===== config.mk =====
export PLATFORM = asap7
export DESIGN_NAME = fix_line_fetch
export DESIGN_NICKNAME = d
export VERILOG_FILES = /design/src/rtl/fix_line_fetch.sv
export SDC_FILE = /design/constraint.sdc
export NUM_CORES = 1
export LEC_CHECK = 0
export BUFFER_PORTS_ARGS = -buffer_cell BUFx2_ASAP7_75t_R
export CAP_MARGIN = 25
export CELL_PAD_IN_SITES_DETAIL_PLACEMENT = 1
export CELL_PAD_IN_SITES_GLOBAL_PLACEMENT = 2
export CORE_AREA = 1 1 13.9 14.1
export CORNER = BC
export CTS_CLUSTER_DIAMETER = 30
export DETAILED_ROUTE_END_ITERATION = 8
export DIE_AREA = 0 0 14.9 15.1
export GPL_ROUTABILITY_DRIVEN = 1
export PLACE_DENSITY_LB_ADDON = 0.08
export RECOVER_POWER = 50
export SYNTH_ARGS = -nofsm -noshare
export SYNTH_HDL_FRONTEND = slang
export SYNTH_SLANG_ARGS = --single-unit

===== constraint.sdc =====
# times in ps, capacitances in fF
create_clock -name clk -period 332 [get_ports clk]
set_clock_uncertainty 15 [all_clocks]
set_input_delay 66.4 -clock clk [delete_from_list [all_inputs] [get_ports clk]]
set_output_delay 66.4 -clock clk [all_outputs]
set_load 1 [all_outputs]

===== src/rtl/fix_line_fetch.sv =====
// fix_line_fetch: per-scanline fix-layer fetcher.
// Walks the 40 map columns of one scanline. Each column takes one VRAM map read
// and two fix ROM reads, and writes two four-pixel quads into the line buffer.
module fix_line_fetch (
    input  logic        clk,
    input  logic        rstn,
    input  logic        linestart,
    input  logic [7:0]  line,
    output logic        busy,
    output logic        done,
    output logic        vreq,
    output logic [10:0] vaddr,
    input  logic        vack,
    input  logic [15:0] vdata,
    output logic        msreq,
    output logic [16:0] msaddr,
    input  logic        msack,
    input  logic [15:0] msdata,
    output logic        pxwe,
    output logic [6:0]  pxaddr,
    output logic [31:0] pxdata
);

    localparam int unsigned NCOLS    = 40;
    localparam logic [5:0]  LAST_COL = 6'(NCOLS - 1);

    typedef enum logic [2:0] {
        S_IDLE,
        S_MAP,
        S_ROMA,
        S_ROMB,
        S_FIN
    } state_t;

    // REQ is only used for the first access of a line; later accesses
    // raise their request directly on leaving the previous GAP.
    typedef enum logic [1:0] {
        PH_REQ,
        PH_WAIT,
        PH_GAP
    } phase_t;

    state_t      state_q, state_d;
    phase_t      phase_q, phase_d;
    logic [5:0]  col_q, col_d;
    logic [7:0]  line_q, line_d;
    logic [3:0]  pal_q, pal_d;
    logic [11:0] tile_q, tile_d;

    logic        busy_d, done_d, vreq_d, msreq_d, pxwe_d;
    logic [10:0] vaddr_d;
    logic [16:0] msaddr_d;
    logic [6:0]  pxaddr_d;
    logic [31:0] pxdata_d;

    logic [10:0] map_addr_c;
    logic [10:0] next_map_addr_c;
    logic [16:0] roma_addr_c;
    logic [16:0] romb_addr_c;
    logic [31:0] quad_c;

    // Address and pixel formatting shared by the state machine.
    always_comb begin
        map_addr_c      = {col_q, line_q[7:3]};
        next_map_addr_c = {6'(col_q + 6'd1), line_q[7:3]};
        roma_addr_c     = {tile_q, 1'b1, 1'b0, line_q[2:0]};
        romb_addr_c     = {tile_q, 1'b0, 1'b0, line_q[2:0]};
        quad_c          = {pal_q, msdata[15:12], pal_q, msdata[11:8],
                           pal_q, msdata[7:4],   pal_q, msdata[3:0]};
    end

    // State and registered outputs; synchronous active-low reset.
    always_ff @(posedge clk) begin
        if (!rstn) begin
            state_q <= S_IDLE;
            phase_q <= PH_REQ;
            col_q   <= '0;
            line_q  <= '0;
            pal_q   <= '0;
            tile_q  <= '0;
            busy    <= 1'b0;
            done    <= 1'b0;
            vreq    <= 1'b0;
            vaddr   <= '0;
            msreq   <= 1'b0;
            msaddr  <= '0;
            pxwe    <= 1'b0;
            pxaddr  <= '0;
            pxdata  <= '0;
        end else begin
            state_q <= state_d;
            phase_q <= phase_d;
            col_q   <= col_d;
            line_q  <= line_d;
            pal_q   <= pal_d;
            tile_q  <= tile_d;
            busy    <= busy_d;
            done    <= done_d;
            vreq    <= vreq_d;
            vaddr   <= vaddr_d;
            msreq   <= msreq_d;
            msaddr  <= msaddr_d;
            pxwe    <= pxwe_d;
            pxaddr  <= pxaddr_d;
            pxdata  <= pxdata_d;
        end
    end

    // Next-state and next-output logic; acks only count in the WAIT phase.
    always_comb begin
        state_d  = state_q;
        phase_d  = phase_q;
        col_d    = col_q;
        line_d   = line_q;
        pal_d    = pal_q;
        tile_d   = tile_q;
        busy_d   = busy;
        done_d   = 1'b0;
        vreq_d   = vreq;
        vaddr_d  = vaddr;
        msreq_d  = msreq;
        msaddr_d = msaddr;
        pxwe_d   = 1'b0;
        pxaddr_d = pxaddr;
        pxdata_d = pxdata;

        case (state_q)
            S_IDLE: begin
                if (linestart) begin
                    line_d  = line;
                    col_d   = '0;
                    busy_d  = 1'b1;
                    state_d = S_MAP;
                    phase_d = PH_REQ;
                end
            end

            S_MAP: begin
                case (phase_q)
                    PH_REQ: begin
                        vreq_d  = 1'b1;
                        vaddr_d = map_addr_c;
                        phase_d = PH_WAIT;
                    end
                    PH_WAIT: begin
                        if (vack) begin
                            pal_d   = vdata[15:12];
                            tile_d  = vdata[11:0];
                            vreq_d  = 1'b0;
                            phase_d = PH_GAP;
                        end
                    end
                    PH_GAP: begin
                        msreq_d  = 1'b1;
                        msaddr_d = roma_addr_c;
                        state_d  = S_ROMA;
                        phase_d  = PH_WAIT;
                    end
                    default: phase_d = PH_REQ;
                endcase
            end

            S_ROMA: begin
                case (phase_q)
                    PH_REQ: begin
                        msreq_d  = 1'b1;
                        msaddr_d = roma_addr_c;
                        phase_d  = PH_WAIT;
                    end
                    PH_WAIT: begin
                        if (msack) begin
                            msreq_d  = 1'b0;
                            pxwe_d   = 1'b1;
                            pxaddr_d = {col_q, 1'b0};
                            pxdata_d = quad_c;
                            phase_d  = PH_GAP;
                        end
                    end
                    PH_GAP: begin
                        msreq_d  = 1'b1;
                        msaddr_d = romb_addr_c;
                        state_d  = S_ROMB;
                        phase_d  = PH_WAIT;
                    end
                    default: phase_d = PH_REQ;
                endcase
            end

            S_ROMB: begin
                case (phase_q)
                    PH_REQ: begin
                        msreq_d  = 1'b1;
                        msaddr_d = romb_addr_c;
                        phase_d  = PH_WAIT;
                    end
                    PH_WAIT: begin
                        if (msack) begin
                            msreq_d  = 1'b0;
                            pxwe_d   = 1'b1;
                            pxaddr_d = {col_q, 1'b1};
                            pxdata_d = quad_c;
                            phase_d  = PH_GAP;
                        end
                    end
                    PH_GAP: begin
                        if (col_q == LAST_COL) begin
                            state_d = S_FIN;
                            phase_d = PH_REQ;
                        end else begin
                            col_d   = 6'(col_q + 6'd1);
                            vreq_d  = 1'b1;
                            vaddr_d = next_map_addr_c;
                            state_d = S_MAP;
                            phase_d = PH_WAIT;
                        end
                    end
                    default: phase_d = PH_REQ;
                endcase
            end

            S_FIN: begin
                busy_d  = 1'b0;
                done_d  = 1'b1;
                state_d = S_IDLE;
                phase_d = PH_REQ;
            end

            default: begin
                state_d = S_IDLE;
                phase_d = PH_REQ;
            end
        endcase
    end

endmodule


==> flow_summary_export.csv, run 1 <==
group,metric,value,unit
outcome,status,"completed",
sta,fin_tns_setup,0,ps
final_layout,instances_no_fill,658,
placement,place.gp.congestion,0.5405,
cts,postCtsSetupBuffers,0,
grt,grt_max_degree,74,
cts,cts_buffer_depth,2,
die,num_io_pins,117,
cts,cts.repair.resized,0,
synth,synth_seq_cells,94,
critical_path,path_cells,"INVx1 -> NAND2x1 -> OR4x2 -> BUFx6f -> NAND2x1 -> OA211x2",
sta,rsz0062_at_grt,"no",
critical_path,slowest_stage,"DFFHQNx1",
final_layout,antenna_cells,0,
final_layout,final_common_cell,"BUFx2",
critical_path,path_delay_family,"simple AND/OR/NAND/NOR gates",
critical_path,start_kind,"flip-flop",
cts,cts_tree,"done",
placement,place_hpwl,896.6,µm
grt,track_usage,0.06992,
synth,ys_seq_area_frac,0.4526,
critical_path,arrival,293,ps
sta,timing.final.crit_share,0.8022,
grt,first_global_vias,4081,
routing,vias,4228,
sta,slew_violations,0,
sta,worst_pin_slew,103.3,ps
final_layout,nNetsFinal,602,
critical_path,crit_path_frequent_cell,"NAND2x1",
routing,wl_per_cell,1.922,µm
die,die_h,15.10,µm
placement,io_buffer_count,115,
synth,synth_cell_types,30,
final_layout,final_layout_size_suffix_gt1_frac,0.4324,
routing,wirelength,1265,µm
cts,postCtsHoldBufs,0,
cts,cts.sinks,94,
die,die_w,14.90,µm
cts,clockRootBuffer,"BUFx4",
die,core_area,166.6,µm²
final_layout,fillers,1085,
sta,finalSetupViolations,0,
sta,max_slew_margin,0.6773,
critical_path,cp_num_buf_inv,2,
sta,hold_viol,0,
critical_path,required,359,ps
die,placementRows,48,
grt,grt.overflow.total,0,
synth,synthesis.nets,516,
critical_path,path_depth,6,
critical_path,cpPeakStageDelay,69,ps
job,cap_violations,0,
routing,drc,0,
cts,clock_latency,49,ps
synth,syn-cell-area,60.57,µm²
power_and_ir_drop,p_leak,45.81,nW
power_and_ir_drop,max-vdd-ir-drop,2.761,mV
grt,grt_pass1_wl,2025,µm
synth,yosysWarningCount,1,
final_layout,post-route-util,0.4239,
critical_path,worstSetupPathType,"flip-flop to flip-flop",
sta,fmax,3.755,GHz
routing,drtIter0Drc,64,
sta,final.min_clock_period,266.3,ps
critical_path,end_kind,"flip-flop",
hold_path,worstHoldPathType,"primary input to flip-flop",
hold_path,worstHoldPathCells,2,
routing,vias_per_cell,6.426,
routing,first_pass_iters,6,
critical_path,cp_max_fo,57,
final_layout,mostFrequentLayoutCells,"BUFx2, DFFHQNx1, OA211x2, INVx1, NAND2x1",
placement,dp.cells,642,
cts,clk_pin_slew,23,ps
cts,cts_htree_levels,3,
routing,ant_nets,0,
cts,cts_buffers,9,
critical_path,ff2ff_path_depth,6,
final_layout,syn_to_final_growth,16.59,%
power_and_ir_drop,power.density,12980,nW/µm²
die,dieArea,225.0,µm²
synth,avgSynthCellArea,0.1286,µm²
die,start_util,0.3636,
synth,netlist_instances,471,
==> path summary, 6_finish.rpt <==
check / from / slack, ps / to
hold / removal: line[4] / 20 / line_q[4]
setup / recovery: phase_q[0] / 66 / pxdata[3]
hold reg to reg: busy / 32 / busy
setup reg to reg: phase_q[0] / 66 / pxdata[3]
==> metal layers <==
metal	track usage	vias up	routed length (µm)
M1	-	1721	-
M2	0.1696	2219	573
M3	0.1221	216	529
M4	0.02010	72	94
M5	0.03269	0	67
M6	0	0	0
M7	0	-	0
==> synthesized netlist by cell type <==
master / n / area, µm²
AND2x2: 4 / 0.3499
AND3x1: 15 / 1.312
AND4x1: 4 / 0.4082
AND5x2: 1 / 0.2916
AO21x1: 17 / 1.487
AO221x1: 1 / 0.1458
AO32x1: 5 / 0.5832
AOI21x1: 1 / 0.1166
AOI22x1: 1 / 0.1458
BUFx2: 35 / 2.552
BUFx3: 4 / 0.3499
BUFx4f: 2 / 0.2333
BUFx6f: 6 / 0.8748
DFFHQNx1: 94 / 27.41
INVx1: 76 / 3.324
INVx2: 2 / 0.1166
NAND2x1: 78 / 6.823
NAND2x2: 2 / 0.2916
NOR2x1: 8 / 0.6998
OA211x2: 80 / 9.331
OA21x2: 8 / 0.8165
OAI21x1: 3 / 0.3499
OAI22x1: 1 / 0.1458
OR2x2: 4 / 0.3499
OR3x1: 7 / 0.6124
OR4x1: 4 / 0.4082
OR4x2: 1 / 0.1166
OR5x1: 2 / 0.2333
TIELOx1: 1 / 0.04374
XNOR2x2: 4 / 0.6415
==> where the power goes <==
group          internal (mW)  switching [mW]
Combinational         0.0710          0.0647
Clock                  0.142           0.159
Sequential             0.462          0.0175
==> cell families after synthesis <==
kind of cell,Yosys count,share of synthesized area
and+or+nand+nor,130,0.1964
buffers and inverters,125,0.1230
AOI/OAI and AO/OA,117,0.2167
DFF,94,0.4526
xor gates and xnor gates,4,0.01059
other,1,0.0007222
==> per-stage QoR <==
stage | cell area (µm²) | setup slack, ps | hold slack (ps) | total power, mW
4_1_cts | 70.65 | 80.35 | 17.14 | 0.9267
5_1_grt | 70.61 | 59.04 | 15.53 | 0.9457
6_report | 70.61 | 65.68 | 19.69 | 0.9163
3_5_place_dp | 68.54 | 78.75 | 31.27 | 0.6340
3_3_place_gp | 68.54 | 83.03 | 31.72 | 0.6330
2_1_floorplan | 60.57 | 115.0 | 32.32 | 0.6025
==> cell type report <==
cell class,instances,area (µm²),area share
Clock buffer,12,1.706,0.02416
Clock inverter,4,0.4082,0.005782
Inverter,78,3.412,0.04832
Multi-Input combinational cell,251,25.68,0.3636
Sequential cell,94,27.41,0.3882
Tap cell,96,2.799,0.03964
Tie cell,1,0.04374,0.0006195
Timing Repair Buffer,122,9.156,0.1297
==> flip-flops by register name (all words and copies together), names as in the netlist, 4 cells and up <==
register  flops
line_q        8
pxdata       20
msaddr       16
pal_q         4
col_q         6
pxaddr        7
vaddr        11
tile_q       12
No activity file was read; power rests on OpenSTA's default activity.
==> inputs of run 2 (changes only) <==
--- a/config.mk
+++ b/config.mk
@@ -9,11 +9,11 @@
 export CAP_MARGIN = 25
 export CELL_PAD_IN_SITES_DETAIL_PLACEMENT = 1
 export CELL_PAD_IN_SITES_GLOBAL_PLACEMENT = 2
-export CORE_AREA = 1 1 13.9 14.1
+export CORE_AREA = 1 1 14.5 14.7
 export CORNER = BC
 export CTS_CLUSTER_DIAMETER = 30
 export DETAILED_ROUTE_END_ITERATION = 8
-export DIE_AREA = 0 0 14.9 15.1
+export DIE_AREA = 0 0 15.5 15.7
 export GPL_ROUTABILITY_DRIVEN = 1
 export PLACE_DENSITY_LB_ADDON = 0.08
 export RECOVER_POWER = 50
==> constraint.sdc (replaced) <==
# times in ps, capacitances in fF
create_clock -name clk -period 260 [get_ports clk]
set_clock_uncertainty 15 [all_clocks]
set_input_delay 52 -clock clk [delete_from_list [all_inputs] [get_ports clk]]
set_output_delay 52 -clock clk [all_outputs]
set_load 1 [all_outputs]
==> flow_summary_export.csv, run 2 (synthesis results as in run 1) <==
group,metric,value,unit
outcome,status,"completed",
routing,vias_per_cell,6.390,
cts,postCtsHoldBufs,0,
die,placementRows,50,
job,cap_violations,0,
cts,cts_tree,"done",
routing,wirelength,1298,µm
die,die_w,15.50,µm
placement,dp.cells,657,
critical_path,r2r_end,"msaddr[11]",
final_layout,largest_reg_flops,20,
critical_path,end_kind,"flip-flop",
final_layout,top_regs,"pxdata (20), msaddr (16), tile_q (12)",
critical_path,ff2ff_path_depth,6,
power_and_ir_drop,p_leak,47.37,nW
sta,final.min_clock_period,235.8,ps
routing,wl_per_cell,1.932,µm
grt,grt.overflow.total,0,
routing,routed-wl-m4,75,µm
cts,cts_buffer_depth,2,
cts,clock_latency,49,ps
routing,first_pass_iters,3,
critical_path,crit_end,"msaddr[11]",
placement,place_hpwl,941.9,µm
critical_path,required,287,ps
grt,track_usage,0.06575,
critical_path,critPathLaunch,"phase_q[1]",
cts,cts.sinks,94,
sta,max_slew_margin,0.6498,
routing,drtIter0Drc,84,
die,start_util,0.3337,
sta,timing.final.crit_share,0.9068,
final_layout,final_common_cell,"BUFx2",
placement,place.gp.congestion,0.5104,
sta,fin_tns_setup,0,ps
placement,io_buffer_count,115,
die,die_h,15.70,µm
routing,vias,4294,
critical_path,arrival,262,ps
grt,grt_max_degree,34,
die,num_io_pins,117,
sta,finalSetupViolations,0,
sta,fmax,4.241,GHz
cts,clk_pin_slew,22,ps
final_layout,regMostFlops,"pxdata",
critical_path,start_kind,"flip-flop",
routing,dr_wl_m3,562,µm
cts,cts_htree_levels,3,
hold_path,worstHoldPathType,"primary input to flip-flop",
power_and_ir_drop,power.density,16150,nW/µm²
final_layout,fillers,1136,
cts,cts_buffers,9,
die,core_area,181.5,µm²
final_layout,final_layout_size_suffix_gt1_frac,0.4441,
critical_path,worstSetupPathType,"flip-flop to flip-flop",
final_layout,nNetsFinal,613,
cts,cts.repair.resized,0,
cts,clockRootBuffer,"BUFx4",
power_and_ir_drop,max-vdd-ir-drop,3.527,mV
critical_path,ff2ff_setup_slack,24,ps
critical_path,cp_max_fo,31,
critical_path,reg2reg_from,"phase_q[1]",
routing,drc,0,
sta,hold_viol,0,
final_layout,instances_no_fill,672,
cts,postCtsSetupBuffers,0,
final_layout,mostFrequentLayoutCells,"BUFx2, DFFHQNx1, OA211x2, NAND2x1, INVx1",
sta,worst_pin_slew,112.1,ps
die,dieArea,243.4,µm²
sta,slew_violations,0,
grt,grt_pass1_wl,2071,µm
sta,rsz0062_at_grt,"no",
routing,wl_m2,607,µm
routing,ant_nets,0,
grt,first_global_vias,4247,
final_layout,syn_to_final_growth,18.75,%
final_layout,antenna_cells,0,
## run 2: worst max-delay path, cell delays in order (launching register included)
cell      delay, ps
DFFHQNx1         58
NOR2x1           24
XNOR2x2          25
NOR2x1            7
BUFx2            42
NAND2x1          18
OA211x2          22
## run 2: worst min-delay path by stage
stage	slack, ps	cells past startpoint	start	end
4_1_cts	3	2	line[3]	line_q[3]
3_3_place_gp	31	2	busy	busy
6_report	5	2	line[3]	line_q[3]
5_1_grt	1	2	line[3]	line_q[3]
2_1_floorplan	32	2	busy	busy
3_5_place_dp	31	2	busy	busy
## run 2: per-stage QoR
step	area [µm²]	hold WS [ps]	power, mW	utilization	setup slack [ps]
2_1_floorplan	60.57	32.32	0.7694	-	50.78
3_3_place_gp	69.85	31.23	0.8145	0.3848	37.80
3_5_place_dp	69.85	31.47	0.8151	0.3848	36.69
4_1_cts	72.03	3.255	1.173	0.3968	39.58
5_1_grt	71.92	1.057	1.200	0.3962	17.14
6_report	71.92	5.159	1.161	0.3962	24.22
## run 2: report_power, final
| group | internal [mW] | switching (mW) |
|---|---|---|
| clock | 0.177 | 0.194 |
| sequential | 0.590 | 0.0178 |
| combinational | 0.0951 | 0.0878 |
## run 2: area by class of cell
cell class / instances / area (µm²) / share of cell area
Sequential cell: 94 / 27.41 / 0.3811
Tie cell: 1 / 0.04374 / 0.0006081
Inverter: 78 / 3.426 / 0.04764
Clock buffer: 12 / 1.706 / 0.02372
Clock inverter: 3 / 0.4666 / 0.006487
Multi-Input combinational cell: 251 / 25.68 / 0.3570
Timing Repair Buffer: 133 / 10.28 / 0.1429
Tap cell: 100 / 2.916 / 0.04054
## run 2: routing by layer
| metal | vias up | part of all wire | GRT usage |
|---|---|---|---|
| M1 | 1742 | - | - |
| M7 | - | 0 | 0 |
| M5 | 2 | 0.041 | 0.02330 |
| M6 | 0 | 0 | 0 |
| M2 | 2311 | 0.47 | 0.1588 |
| M4 | 65 | 0.058 | 0.02341 |
| M3 | 174 | 0.43 | 0.1172 |
==> inputs of run 3 (changes only) <==
--- a/config.mk
+++ b/config.mk
@@ -9,11 +9,12 @@
 export CAP_MARGIN = 25
 export CELL_PAD_IN_SITES_DETAIL_PLACEMENT = 1
 export CELL_PAD_IN_SITES_GLOBAL_PLACEMENT = 2
-export CORE_AREA = 1 1 14.5 14.7
+export CORE_AREA = 1 1 14.3 14.5
 export CORNER = BC
+export CTS_BUF_LIST = BUFx8_ASAP7_75t_R
 export CTS_CLUSTER_DIAMETER = 30
 export DETAILED_ROUTE_END_ITERATION = 8
-export DIE_AREA = 0 0 15.5 15.7
+export DIE_AREA = 0 0 15.3 15.5
 export GPL_ROUTABILITY_DRIVEN = 1
 export PLACE_DENSITY_LB_ADDON = 0.08
 export RECOVER_POWER = 50
==> flow_summary_export.csv, run 3 (synthesis results as in run 1) <==
group,metric,value,unit
outcome,status,"completed",
sta,rsz0062_at_grt,"no",
cts,cts.repair.resized,0,
sta,slew_violations,0,
critical_path,cp_max_fo,33,
routing,routed-wl-m4,99,µm
sta,finalSetupViolations,0,
cts,clockRootBuffer,"BUFx8",
routing,first_pass_iters,6,
die,start_util,0.3460,
critical_path,start_kind,"flip-flop",
critical_path,cpPeakStageDelay,65,ps
placement,place.gp.congestion,0.5271,
sta,hold_viol,0,
final_layout,regMostFlops,"pxdata",
routing,drc,0,
routing,wirelength,1300,µm
power_and_ir_drop,p_leak,46.35,nW
cts,postCtsHoldBufs,0,
sta,worst_pin_slew,70.17,ps
die,placementRows,49,
sta,fin_tns_setup,0,ps
die,dieArea,237.2,µm²
final_layout,mostFrequentLayoutCells,"BUFx2, DFFHQNx1, OA211x2, NAND2x1, INVx1",
grt,grt_pass1_wl,2038,µm
routing,wl_m2,584,µm
critical_path,path_cells,"INVx2 -> OR4x1 -> OR3x1 -> BUFx6f -> NAND2x1 -> OA211x2",
cts,cts_buffers,9,
grt,grt_max_degree,40,
hold_path,worstHoldPathType,"primary input to flip-flop",
final_layout,largest_reg_flops,20,
die,num_io_pins,117,
sta,fin_hold_ws,12.98,ps
grt,track_usage,0.06705,
placement,place_hpwl,936.3,µm
cts,cts_htree_levels,3,
critical_path,worstSetupPathType,"flip-flop to flip-flop",
routing,vias_per_cell,6.467,
placement,io_buffer_count,115,
routing,drtIter0Drc,144,
grt,first_global_vias,4041,
final_layout,top_regs,"pxdata (20), msaddr (16), tile_q (12)",
cts,postCtsSetupBuffers,0,
power_and_ir_drop,max-vdd-ir-drop,3.871,mV
job,cap_violations,0,
routing,vias,4294,
sta,max_slew_margin,0.7807,
sta,fmax,4.276,GHz
sta,timing.final.crit_share,0.8995,
critical_path,path_delay_family,"simple AND/OR/NAND/NOR gates",
cts,clock_latency,42,ps
grt,grt.overflow.total,0,
die,core_area,175.0,µm²
final_layout,nNetsFinal,607,
cts,cts.sinks,94,
critical_path,cp_num_buf_inv,2,
critical_path,slowest_stage,"DFFHQNx1",
final_layout,syn_to_final_growth,17.41,%
power_and_ir_drop,power.density,16410,nW/µm²
critical_path,arrival,252,ps
final_layout,fillers,1104,
routing,dr_wl_m3,558,µm
cts,clk_pin_slew,17,ps
power_and_ir_drop,totalPowerFinal,1.167,mW
routing,ant_nets,0,
final_layout,final_layout_size_suffix_gt1_frac,0.4364,
final_layout,antenna_cells,0,
critical_path,end_kind,"flip-flop",
die,die_w,15.30,µm
final_layout,final_common_cell,"BUFx2",
routing,wl_per_cell,1.958,µm
critical_path,required,278,ps
cts,cts_tree,"done",
die,die_h,15.50,µm
sta,final.min_clock_period,233.9,ps
cts,cts_buffer_depth,2,
==> run 3: worst reg2reg max path, stage by stage, from the launching register on <==
cell	delay, ps
DFFHQNx1	65
INVx2	21
OR4x1	33
OR3x1	25
BUFx6f	21
NAND2x1	25
OA211x2	21
==> run 3: layer usage <==
layer,GRT usage,share of wire,up-vias
M4,0.02061,0.076,67
M1,-,-,1730
M6,0,0,0
M5,0.02752,0.044,0
M2,0.1685,0.45,2310
M7,0,0,-
M3,0.1152,0.43,187
==> run 3: layout make-up <==
type                            instances  area (µm²)  share of cell area
Clock buffer                           10       1.750             0.02461
Clock inverter                          5      0.3208            0.004511
Inverter                               78       3.441             0.04839
Multi-Input combinational cell        251       25.62              0.3603
Sequential cell                        94       27.41              0.3855
Tap cell                               98       2.858             0.04019
Tie cell                                1     0.04374           0.0006151
Timing Repair Buffer                  127       9.667              0.1359
==> run 3: per-stage QoR <==
| step | utilization | setup WS, ps | instance area, µm² | std cells |
|---|---|---|---|---|
| 2_1_floorplan | - | 50.78 | 60.57 | 471 |
| 3_3_place_gp | 0.3951 | 29.27 | 69.15 | 649 |
| 3_5_place_dp | 0.3951 | 26.28 | 69.15 | 649 |
| 4_1_cts | 0.4069 | 29.58 | 71.22 | 664 |
| 5_1_grt | 0.4062 | 20.66 | 71.11 | 664 |
| 6_report | 0.4062 | 26.13 | 71.11 | 664 |
==> run 3: power breakdown <==
group / switching [mW] / internal (mW)
sequential: 0.0185 / 0.594
clock: 0.192 / 0.182
combinational: 0.0878 / 0.0930
total: 0.298 / 0.868
==> run 3: worst paths after layout <==
kind / start / end / slack, ps / cells after the start
worst max register to register: state_q[2] / pal_q[0] / 26 / 6
worst min register to register: busy / busy / 32 / 2
worst max-delay path: state_q[2] / pal_q[0] / 26 / 6
worst min-delay path: vdata[7] / tile_q[7] / 13 / 2
